--- config.mk ---
export PLATFORM = asap7
export DESIGN_NAME = soc_int_trigger_conditioner
export DESIGN_NICKNAME = d
export VERILOG_FILES = /design/src/rtl/soc_int_trigger_conditioner.sv
export SDC_FILE = /design/constraint.sdc
export NUM_CORES = 1
export LEC_CHECK = 0
export BUFFER_PORTS_ARGS = -buffer_cell BUFx2_ASAP7_75t_R
export CAP_MARGIN = 20
export CORE_MARGIN = 1.5
export CORE_UTILIZATION = 45
export CORNER = TC
export DETAILED_ROUTE_END_ITERATION = 12
export PLACE_DENSITY = 0.83
export SETUP_SLACK_MARGIN = 10.0
export SLEW_MARGIN = 5
export SYNTH_ARGS = -nofsm -noshare
export SYNTH_HDL_FRONTEND = slang
export SYNTH_SLANG_ARGS = --single-unit
--- constraint.sdc ---
# times in ps, capacitances in fF
create_clock -name clk -period 170 [get_ports clk]
set_clock_uncertainty 10 [all_clocks]
set_input_delay 25.5 -clock clk [delete_from_list [all_inputs] [get_ports clk]]
set_output_delay 25.5 -clock clk [all_outputs]
set_load 3 [all_outputs]
--- src/rtl/soc_int_trigger_conditioner.sv ---
// soc_int_trigger_conditioner
// Cleans up to 32 raw interrupt sources into a registered trigger vector.
// Each line gets polarity correction and an optional synchroniser.
// It then gets an optional debounce filter and is presented as a level or a
// single-cycle edge pulse.
module soc_int_trigger_conditioner #(
  parameter int unsigned          SYNC_STAGES     = 2,
  parameter int unsigned          DEBOUNCE_CYCLES = 4,
  parameter logic        [31:0]   SYNC_MASK       = 32'h0,
  parameter logic        [31:0]   DEBOUNCE_MASK   = 32'h0,
  parameter logic        [31:0]   INVERT_MASK     = 32'h0,
  parameter logic        [31:0]   EDGE_MASK       = 32'h0,
  parameter logic        [31:0]   FALL_MASK       = 32'h0
) (
  input  logic        clk,
  input  logic        res,
  input  logic [31:0] int_sources,
  output logic [31:0] int_triggers,
  output logic [31:0] line_state
);

  localparam int unsigned CNT_W = $clog2(DEBOUNCE_CYCLES + 1);
  localparam logic [CNT_W-1:0] CNT_LAST = CNT_W'(DEBOUNCE_CYCLES - 1);

  logic [31:0] a_p0;       // active-high sources after polarity correction
  logic [31:0] s_p0;       // sources aligned to clk (synchronised where needed)
  logic [31:0] stable_p1;  // accepted level per line
  logic [31:0] prev_p2;    // accepted level one cycle earlier
  logic [31:0] trig_nxt;

  assign a_p0 = int_sources ^ INVERT_MASK;

  for (genvar i = 0; i < 32; i++) begin : g_line
    logic stable_q;

    // ---- sync stage: async lines get a flop chain, sync lines pass straight
    if (SYNC_MASK[i]) begin : g_sync
      logic [SYNC_STAGES-1:0] chain_q;

      // Shift the polarity-corrected source through the synchroniser chain
      always_ff @(posedge clk or posedge res) begin
        if (res) chain_q <= '0;
        else     chain_q <= {chain_q[SYNC_STAGES-2:0], a_p0[i]};
      end

      assign s_p0[i] = chain_q[SYNC_STAGES-1];
    end else begin : g_nosync
      assign s_p0[i] = a_p0[i];
    end

    // ---- accept stage: optional debounce filter feeding stable_p1
    if (DEBOUNCE_MASK[i]) begin : g_deb
      logic [CNT_W-1:0] cnt_q;

      // Accept a new level only after DEBOUNCE_CYCLES consecutive differing samples
      always_ff @(posedge clk or posedge res) begin
        if (res) begin
          stable_q <= 1'b0;
          cnt_q    <= '0;
        end else if (s_p0[i] == stable_q) begin
          cnt_q    <= '0;
        end else if (cnt_q == CNT_LAST) begin
          stable_q <= s_p0[i];
          cnt_q    <= '0;
        end else begin
          cnt_q    <= cnt_q + CNT_W'(1);
        end
      end
    end else begin : g_nodeb
      // Without filtering the accepted level simply follows the sample
      always_ff @(posedge clk or posedge res) begin
        if (res) stable_q <= 1'b0;
        else     stable_q <= s_p0[i];
      end
    end

    assign stable_p1[i] = stable_q;
  end

  // ---- output stage: level lines copy stable, edge lines compare with history
  // Select level, rising-edge or falling-edge behaviour per line
  always_comb begin
    trig_nxt = (~EDGE_MASK & stable_p1)
             | ( EDGE_MASK & ~FALL_MASK &  stable_p1 & ~prev_p2)
             | ( EDGE_MASK &  FALL_MASK & ~stable_p1 &  prev_p2);
  end

  // Register the history and the trigger vector
  always_ff @(posedge clk or posedge res) begin
    if (res) begin
      prev_p2      <= '0;
      int_triggers <= '0;
    end else begin
      prev_p2      <= stable_p1;
      int_triggers <= trig_nxt;
    end
  end

  assign line_state = stable_p1;

endmodule

==> summary.txt, run 1 <==
Status
  – Outcome: finished, violations left
  – Failing checks: negative setup slack

Pwr
  – PD cells: 14,700 nW/um2
  – Peak supply drop: 0.00442 V
  – Lkg Pwr: 45.0 nW
  – Total power: 854 uW

Min path
  – Hold Path Depth: 4
  – Min-delay src: int_sources[22]
  – WHS Endpoint: g_line[22].stable_q$_DFF_PP0_
  – Hold Crit Class: in2reg

Timing
  – Final Slew Violations: 0
  – Endpoints failing setup: 64
  – Worst-Margin Slew: 78.5 ps
  – Final hold slack: 5.41 ps
  – Fmax: 4960 MHz
  – Max_slew headroom: 75.5%
  – Final period utilization: 119%
  – Fin crit period: 202 ps
  – Final Hold Viols: 0
  – Final TNS setup: -1586 ps
  – Setup WS post-layout: -31.7 ps
  – RSZ-0062 raised after global routing: true

Route
  – DRT Pass-1 Iters: 4
  – Number of remaining DRC errors: 0
  – Remaining antenna violation count after routing: 0
  – DR iter-0 viols: 68
  – Post-DR wirelength/cell: 1.67 um
  – Post-Route WL: 859 um
  – Number of vias per cell: 4.75
  – Via Count: 2,439

Placement
  – Placed Instances: 354
  – RD Place Congestion: 0.524
  – Port Buffer Count: 97
  – DP HPWL: 454 um
  – Pre-CTS setup slack: 37.6 ps
  – Placed cell areas: 41.1 um2

Clock tree
  – Worst-Skew Late Latency: 61 ps
  – Clk pin slew, worst setup/hold paths: 30 ps
  – TritonCTS buffer count: 9
  – CTS tree: built
  – Sink Count: 64
  – Root Driver: BUFx2
  – CTS Buffer Depth: 2
  – CTS H-Tree Depth: 3

Global route
  – Vias in the first global route: 2,464
  – Largest net degree at the start of global routing: 18
  – First-pass GRT wire length: 1190 um
  – GRT overflow: 0
  – Total track usage: 7.83%

Floorplan
  – Num rows: 30
  – Initial core utilization: 46.6%
  – Die area: 129 um2
  – Ports: 98
  – Core area: 67.4 um2
  – Die outline width: 11.4 um
  – Die Height: 11.4 um

Logic synthesis
  – Seq/Total Area, Yosys: 77.3%
  – Mapped cell area: 31.4 um2
  – Flops & latches, synth: 64
  – Synth Warn #: 1
  – Cells after synthesis: 162
  – Yosys cell types: 4
  – Avg Cell Area, Syn: 0.194 um2

Cells and area
  – Layout area overhead: 85.4%
  – Register area: 24.3 um2
  – Most common cell after layout, fill and taps aside: BUFx2
  – Share of cells above drive strength 1: 71.8%
  – Fin area: 58.2 um2
  – Most frequent cells in the layout: BUFx2 (166), BUFx6f (67), INVx3 (65)
  – Fill cell count: 210
  – ANT cells: 0
  – Final core utilization: 86.3%
  – Multi-input logic area: 0 um2
  – Fin nets: 486
  – Non-Filler Instances: 514
  – Comb_multi_in: 0

Worst setup path
  – Worst r2r dst: int_triggers[16]$_DFF_PP0_
  – Worst setup EP type: output port
  – Reg2reg start: g_line[16].stable_q$_DFF_PP0_
  – Critical Path Start Type: flop
  – Critical path fanouts, max: 2
  – Setup CP Type: reg2out
  – WP data required: 135 ps
  – FF-to-FF path depth: 3
  – Reg2reg setup slack: 24 ps
  – Worst EP arrival: 166 ps

Run
  – Maxcap violations: 0
where the power goes:
group	switching (mW)	internal [mW]	total [mW]
Clock	0.140	0.122	0.262
Sequential	0.0179	0.370	0.388
Combinational	0.0873	0.117	0.204
Total	0.245	0.609	0.854
state kept, by name (all words and copies together), names as in the netlist:
register,count
int_triggers,32
g_line.stable_q,32
cells in the mapped netlist, drive strengths merged:
library cell | n | share of area [%]
DFFASRHQN | 64 | 77
BUF | 32 | 7.4
INV | 65 | 15
TIEHI | 1 | 0.14
worst max path at each step:
stage,from,endpoint
final,g_line[10].stable_q$_DFF_PP0_,line_state[10]
after floorplan,g_line[0].stable_q$_DFF_PP0_,line_state[0]
after global routing,g_line[10].stable_q$_DFF_PP0_,line_state[10]
after detailed placement,g_line[6].stable_q$_DFF_PP0_,line_state[6]
after CTS,g_line[12].stable_q$_DFF_PP0_,line_state[12]
after global placement,g_line[3].stable_q$_DFF_PP0_,line_state[3]
final cells by class:
| class | count | share of cell area (%) |
|---|---|---|
| Clock buffer | 13 | 2.21 |
| Inverter | 65 | 8.15 |
| Sequential cell | 64 | 41.7 |
| Tap cell | 60 | 3.01 |
| Tie cell | 64 | 4.81 |
| Timing Repair Buffer | 248 | 40.1 |
worst max-delay path: stages, from the launching register on:
cell and delay, ps:
DFFASRHQNx1 72, INVx3 14, BUFx6f 19
what timing repair did:
item	CTS	global route
cloned	0	0
endpoints found under the hold margin	59	24
hold buffers	99	24
gates resized for setup	192	0
setup endpoints to repair	64	64
setup buffers	14	10
per-layer routing:
| layer | routed length [um] | GRT usage, % |
|---|---|---|
| M2 | 209 | 11.3 |
| M3 | 485 | 18.1 |
| M4 | 117 | 4.89 |
| M5 | 47 | 3.86 |
| M6 | 0 | 0 |
| M7 | 0 | 0 |
cells by family after synthesis:
group,share of synthesized area (%)
buffers and inverters,22.5
other,0.139
flip-flops,77.3
Note: power is estimated with default switching activity, not from simulation.
==> run 2, diff against run 1 <==
- CORE_ASPECT_RATIO: unset -> 0.9
==> run 2 against run 1 <==
The flow still finishes with violations (negative setup slack). Sequential share of layout area grew 0.41 points. Utilization grew 0.74 points. Worst setup slack lost 4.3 ps. Critical endpoint is now line_state[23]. Largest power group unchanged. Highest routed layer unchanged.
==> summary.txt, run 2 (synthesis gave the netlist of run 1 again) <==
Status
  – Outcome: finished, violations left (unchanged)
  – Failing checks: negative setup slack (unchanged)

Global route
  – Total track usage: 7.78% (was 7.83%)
  – GRT overflow: 0 (unchanged)
  – Vias in the first global route: 2,374 (was 2,464)
  – Largest net degree at the start of global routing: 65 (was 18)
  – First-pass GRT wire length: 1220 um (was 1190 um)

Cells and area
  – Multi-input logic area: 0 um2 (unchanged)
  – Biggest regs: g_line.stable_q (32), int_triggers (32) (unchanged)
  – Fin nets: 482 (was 486)
  – Most frequent cells in the layout: BUFx2 (165), INVx3 (65), BUFx6f (65) (was BUFx2 (166), BUFx6f (67), INVx3 (65))
  – Share of cells above drive strength 1: 71.6% (was 71.8%)
  – Most common cell after layout, fill and taps aside: BUFx2 (unchanged)
  – ANT cells: 0 (unchanged)
  – Final core utilization: 87.1% (was 86.3%)
  – Layout area overhead: 83.6% (was 85.4%)
  – Comb_multi_in: 0 (unchanged)

Worst setup path
  – Capture point of the critical path: line_state[23] (was line_state[10])
  – Setup CP Type: reg2out (unchanged)
  – WP data required: 135 ps (about the same)
  – Crit path from: g_line[23].stable_q$_DFF_PP0_ (was g_line[10].stable_q$_DFF_PP0_)
  – Critical path fanouts, max: 2 (unchanged)
  – Critical Path Start Type: flop (unchanged)
  – Worst setup EP type: output port (unchanged)
  – Reg2reg setup slack: 28 ps (was 24 ps)
  – Worst r2r dst: int_triggers[3]$_DFF_PP0_ (was int_triggers[16]$_DFF_PP0_)
  – Reg2reg start: g_line[3].stable_q$_DFF_PP0_ (was g_line[16].stable_q$_DFF_PP0_)
  – Worst EP arrival: 170 ps (was 166 ps)
  – FF-to-FF path depth: 3 (unchanged)

Route
  – Number of remaining DRC errors: 0 (unchanged)
  – Via Count: 2,511 (was 2,439)
  – DRT Pass-1 Iters: 4 (unchanged)
  – Post-Route WL: 922 um (was 859 um)
  – Post-DR wirelength/cell: 1.82 um (was 1.67 um)
  – Remaining antenna violation count after routing: 0 (unchanged)
  – Number of vias per cell: 4.96 (was 4.75)
  – DR iter-0 viols: 66 (was 68)

Clock tree
  – TritonCTS buffer count: 9 (unchanged)
  – CTS tree: built (unchanged)
  – CTS H-Tree Depth: 3 (unchanged)
  – CTS Buffer Depth: 2 (unchanged)
  – Clk pin slew, worst setup/hold paths: 30 ps (about the same)
  – Sink Count: 64 (unchanged)
  – Root Driver: BUFx2 (unchanged)
  – Worst-Skew Late Latency: 61 ps (about the same)

Floorplan
  – Num rows: 28 (was 30)
  – Ports: 98 (unchanged)
  – Initial core utilization: 47.4% (was 46.6%)
  – Core area: 66.1 um2 (was 67.4 um2)
  – Die area: 129 um2 (about the same)
  – Die Height: 10.9 um (was 11.4 um)
  – Die outline width: 11.8 um (was 11.4 um)

Timing
  – Fmax: 4850 MHz (was 4960 MHz)
  – Final period utilization: 121% (was 119%)
  – Worst-Margin Slew: 121 ps (was 78.5 ps)
  – Final Hold Viols: 0 (unchanged)
  – Final TNS setup: -1707 ps (was -1586 ps)
  – Endpoints failing setup: 64 (unchanged)
  – Final hold slack: 2.86 ps (was 5.41 ps)
  – Final Slew Violations: 0 (unchanged)
  – Max_slew headroom: 62.1% (was 75.5%)
  – Fin crit period: 206 ps (was 202 ps)
  – RSZ-0062 raised after global routing: true (unchanged)
  – Setup WS post-layout: -36.0 ps (was -31.7 ps)

Placement
  – Port Buffer Count: 97 (unchanged)
  – DP HPWL: 442 um (was 454 um)
  – RD Place Congestion: 0.555 (was 0.524)

Run
  – Maxcap violations: 0 (unchanged)

Pwr
  – PD cells: 14,900 nW/um2 (was 14,700 nW/um2)
  – Peak supply drop: 0.00450 V (was 0.00442 V)
  – Lkg Pwr: 44.4 nW (was 45.0 nW)
  – Total power: 859 uW (was 854 uW)

Min path
  – Hold Crit Class: in2reg (unchanged)
[run 2: cell types whose count changed in the layout (fill, tap and decap cells not counted)]
cell	previous run	this run
BUFx2	166	165
BUFx3	25	24
BUFx6f	67	65
[run 2: worst max-delay path: stages (launching register included)]
cell and delay [ps]:
DFFASRHQNx1 74, INVx3 15, BUFx6f 19
[run 2: power by group]
| part | internal, mW | switching, mW |
|---|---|---|
| clock network | 0.122 | 0.146 |
| registers | 0.370 | 0.0185 |
| logic | 0.115 | 0.0879 |
| total | 0.607 | 0.252 |
[run 2: timing repair]
item | CTS | global route
setup buffers | 12 | 12
hold endpoints to repair | 96 | 30
hold buffers | 99 | 23
pin swaps | 0 | 0
endpoints found under the setup margin | 64 | 64
gates cloned | 0 | 0
gates resized for setup | 192 | 0
[run 2: per-layer routing]
layer	global-route usage, %	routed length [um]
M4	5.19	118
M7	0	0
M3	16.5	492
M6	0	0
M5	3.61	48
M2	12.9	262
[run 2: area by class of cell]
class | instances | area (um2)
Sequential cell | 64 | 24.3
Timing Repair Buffer | 244 | 22.9
Fill cell | 223 | 8.54
Inverter | 65 | 4.74
Tie cell | 64 | 2.80
Tap cell | 56 | 1.63
Clock buffer | 13 | 1.28
[run 2: how the worst min path moves through the flow]
stage	startpoint	to	slack, ps	depth (start not counted)
2_1_floorplan	int_sources[0]	g_line[0].stable_q$_DFF_PP0_	5	0
3_3_place_gp	int_sources[21]	g_line[21].stable_q$_DFF_PP0_	21	1
3_5_place_dp	int_sources[8]	g_line[8].stable_q$_DFF_PP0_	21	1
4_1_cts	int_sources[28]	g_line[28].stable_q$_DFF_PP0_	0.01	4
5_1_grt	int_sources[23]	g_line[23].stable_q$_DFF_PP0_	-0.3	4
6_report	int_sources[31]	g_line[31].stable_q$_DFF_PP0_	3	4
[run 2: stage by stage]
stage	std cells	area, um2	setup WS (ps)
global placement	347	40.6	37.7
global route	506	57.6	-42.2
detailed placement	347	40.6	37.6
floorplan	225	34.1	42.5
finish	506	57.6	-36.0
CTS	471	54.9	-28.9
==> run 3, diff against run 2 <==
- CORE_UTILIZATION: 45 -> 50
- PLACE_DENSITY: 0.83 -> 0.9
- clock period: 170 -> 270 ps (I/O delays scaled with it)
==> run 3 against run 2 <==
The flow now finishes without violations. Global-route usage decreased by 0.22 points. Die area decreased by 7.4%. Non-clock buffer count decreased by 47. Via count decreased by 15%. Routed wire length decreased by 25%. Combinational power decreased by 57%. First-iteration DRC count decreased by 47%. Hold slack improved by 11 ps. Sequential share of layout area increased by 6.9 points. Power decreased by 39%. Critical endpoint is now line_state[31]. Largest cell class unchanged. Highest routed layer unchanged.
==> summary.txt, run 3 (synthesis gave the netlist of run 1 again) <==
Worst setup path
  – FF-to-FF path depth: 1 (was 3)
  – Critical path fanouts, max: 2 (unchanged)
  – CP max-delay cell: DFFASRHQNx1 (unchanged)
  – WP buf/inv: 2 (unchanged)
  – Worst r2r dst: int_triggers[28]$_DFF_PP0_ (was int_triggers[3]$_DFF_PP0_)
  – Reg2reg setup slack: 159 ps (was 28 ps)
  – Capture point of the critical path: line_state[31] (was line_state[23])
  – Worst EP arrival: 170 ps (about the same)
  – Critical Path Start Type: flop (unchanged)
  – Setup CP Type: reg2out (unchanged)
  – Critical path, cell by cell: INVx3, BUFx2 (was INVx3, BUFx6f)
  – Top Family by Delay on Critical Path: flip-flops (unchanged)
  – WP data required: 220 ps (was 135 ps)
  – Worst setup EP type: output port (unchanged)
  – Crit path from: g_line[31].stable_q$_DFF_PP0_ (was g_line[23].stable_q$_DFF_PP0_)
  – Worst path max stage delay: 72 ps (was 74 ps)
  – Reg2reg start: g_line[28].stable_q$_DFF_PP0_ (was g_line[3].stable_q$_DFF_PP0_)
  – CP Depth: 2 (unchanged)

Floorplan
  – Num rows: 27 (was 28)
  – Initial core utilization: 51.8% (was 47.4%)
  – Die outline width: 11.4 um (was 11.8 um)
  – Die area: 119 um2 (was 129 um2)
  – Core area: 60.6 um2 (was 66.1 um2)
  – Ports: 98 (unchanged)
  – Die Height: 10.5 um (was 10.9 um)

Pwr
  – PD cells: 10,600 nW/um2 (was 14,900 nW/um2)
  – Seq pwr share: 46.6% (was 45.2%)
  – NetSw: 151 uW (was 252 uW)
  – Sw frac: 28.9% (was 29.3%)
  – Pint: 372 uW (was 607 uW)
  – Peak supply drop: 0.00288 V (was 0.00450 V)
  – Lkg Pwr: 32.1 nW (was 44.4 nW)
  – Clock power frac: 36.6% (was 31.2%)
  – Comb pwr share: 16.8% (was 23.6%)

Timing
  – Fmax: 4540 MHz
  – RSZ-0062 raised after global routing: false (was true)
  – Fin crit period: 220 ps
  – Final period utilization: 81.5%
  – Worst-Margin Slew: 76.0 ps (was 121 ps)
  – Final Slew Violations: 0 (unchanged)
  – Max_slew headroom: 76.3% (was 62.1%)
  – Setup WS post-layout: 50.0 ps (was -36.0 ps)
  – Final Hold Viols: 0 (unchanged)
  – Endpoints failing setup: 0 (was 64)
  – Final TNS setup: 0 ps (was -1707 ps)

Clock tree
  – CTS H-Tree Depth: 3 (unchanged)
  – Worst-Skew Late Latency: 62 ps (was 61 ps)
  – Hold buffer count at CTS: 91 (was 99)
  – Root Driver: BUFx2 (unchanged)
  – Setup Fix Bufs, Post-CTS: 0 (was 12)
  – CTS tree: built (unchanged)
  – Clk pin slew, worst setup/hold paths: 33 ps (was 30 ps)
  – CTS Buffer Depth: 2 (unchanged)
  – TritonCTS buffer count: 9 (unchanged)
  – Post-cts sizing count: 0 (was 192)
  – Sink Count: 64 (unchanged)

Route
  – Post-Route WL: 693 um (was 922 um)
  – Wl on M2: 181 um (was 262 um)
  – DR iter-0 viols: 35 (was 66)
  – M4 Wirelength: 91 um (was 118 um)
  – Remaining antenna violation count after routing: 0 (unchanged)
  – Post-DR wirelength/cell: 1.51 um (was 1.82 um)
  – Number of vias per cell: 4.67 (was 4.96)
  – Via Count: 2,146 (was 2,511)
  – DRT Pass-1 Iters: 3 (was 4)
  – M3 Wirelength: 366 um (was 492 um)
  – Number of remaining DRC errors: 0 (unchanged)

Placement
  – RD Place Congestion: 0.539 (was 0.555)
  – Placed cell areas: 40.7 um2 (was 40.6 um2)
  – Pre-CTS setup slack: 121 ps (was 37.6 ps)
  – DP HPWL: 462 um (was 442 um)
  – Port Buffer Count: 97 (unchanged)

Cells and area
  – Share of cells above drive strength 1: 68.5% (was 71.6%)
  – Final core utilization: 81.6% (was 87.1%)
  – ANT cells: 0 (unchanged)
  – Fin nets: 435 (was 482)
  – Fin area: 49.5 um2 (was 57.6 um2)
  – Layout area overhead: 57.6% (was 83.6%)
  – Comb_multi_in: 0 (unchanged)
  – Fill cell count: 268 (was 223)
  – Biggest regs: g_line.stable_q (32), int_triggers (32) (unchanged)
  – Most common cell after layout, fill and taps aside: BUFx2 (unchanged)
  – Most frequent cells in the layout: BUFx2 (206), INVx3 (66), DFFASRHQNx1 (64), TIEHIx1 (64) (was BUFx2 (165), INVx3 (65), BUFx6f (65))
  – Multi-input logic area: 0 um2 (unchanged)

Status
  – Outcome: finished clean (was finished, violations left)

Global route
  – Vias in the first global route: 2,290 (was 2,374)
  – Largest net degree at the start of global routing: 27 (was 65)
  – First-pass GRT wire length: 1090 um (was 1220 um)
  – Total track usage: 7.56% (was 7.78%)
  – GRT overflow: 0 (unchanged)

Min path
  – Hold Crit Class: in2reg (unchanged)

Run
  – Maxcap violations: 0 (unchanged)
run 3: changes by cell type in the layout (fill, tap and decap cells not counted):
cell / previous run / this run
BUFx6f: 65 / 1
BUFx3: 24 / 1
INVx3: 65 / 66
BUFx2: 165 / 206
BUFx10: 1 / 2
run 3: worst min path at each step:
stage | slack, ps | endpoint | startpoint | cells after the start
after floorplan | 20 | g_line[0].stable_q$_DFF_PP0_ | int_sources[0] | 0
after global placement | 36 | g_line[4].stable_q$_DFF_PP0_ | int_sources[4] | 1
after detailed placement | 36 | g_line[4].stable_q$_DFF_PP0_ | int_sources[4] | 1
after CTS | 0.03 | g_line[5].stable_q$_DFF_PP0_ | int_sources[5] | 3
after global routing | 9 | g_line[10].stable_q$_DFF_PP0_ | int_sources[10] | 4
final | 14 | g_line[10].stable_q$_DFF_PP0_ | int_sources[10] | 4
run 3: area by class of cell:
class | count | area, um2 | area share (%)
timing repair buffer | 197 | 14.4 | 29.2
tap | 54 | 1.57 | 3.18
clock buffer | 15 | 1.56 | 3.15
tie | 64 | 2.80 | 5.66
clock inverter | 1 | 0.0729 | 0.147
inverter | 65 | 4.74 | 9.58
sequential | 64 | 24.3 | 49.1
run 3: metal layers:
layer | global-route usage [%] | up-vias | part of all wire (%)
M7 | 0 | - | 0
M6 | 0 | 0 | 0
M5 | 3.80 | 0 | 7.6
M4 | 4.55 | 53 | 13
M3 | 16.9 | 163 | 53
M2 | 11.7 | 1125 | 26
M1 | - | 805 | -
run 3: per-stage QoR:
stage                     cells  power (mW)  hold slack [ps]
after global placement      346       0.313             35.9
after CTS                   453       0.519           0.0266
after global routing        460       0.539             9.49
after detailed placement    346       0.314             36.0
after floorplan             225       0.292             20.1
final                       460       0.523             14.1
run 3: power groups by stage:
stage	combinational (mW)	sequential [mW]	clock [mW]
5_1_grt	0.0930	0.244	0.201
3_5_place_dp	0.0635	0.251	0
4_1_cts	0.0853	0.244	0.190
2_1_floorplan	0.0422	0.250	0
3_3_place_gp	0.0627	0.250	0
6_report	0.0880	0.244	0.191
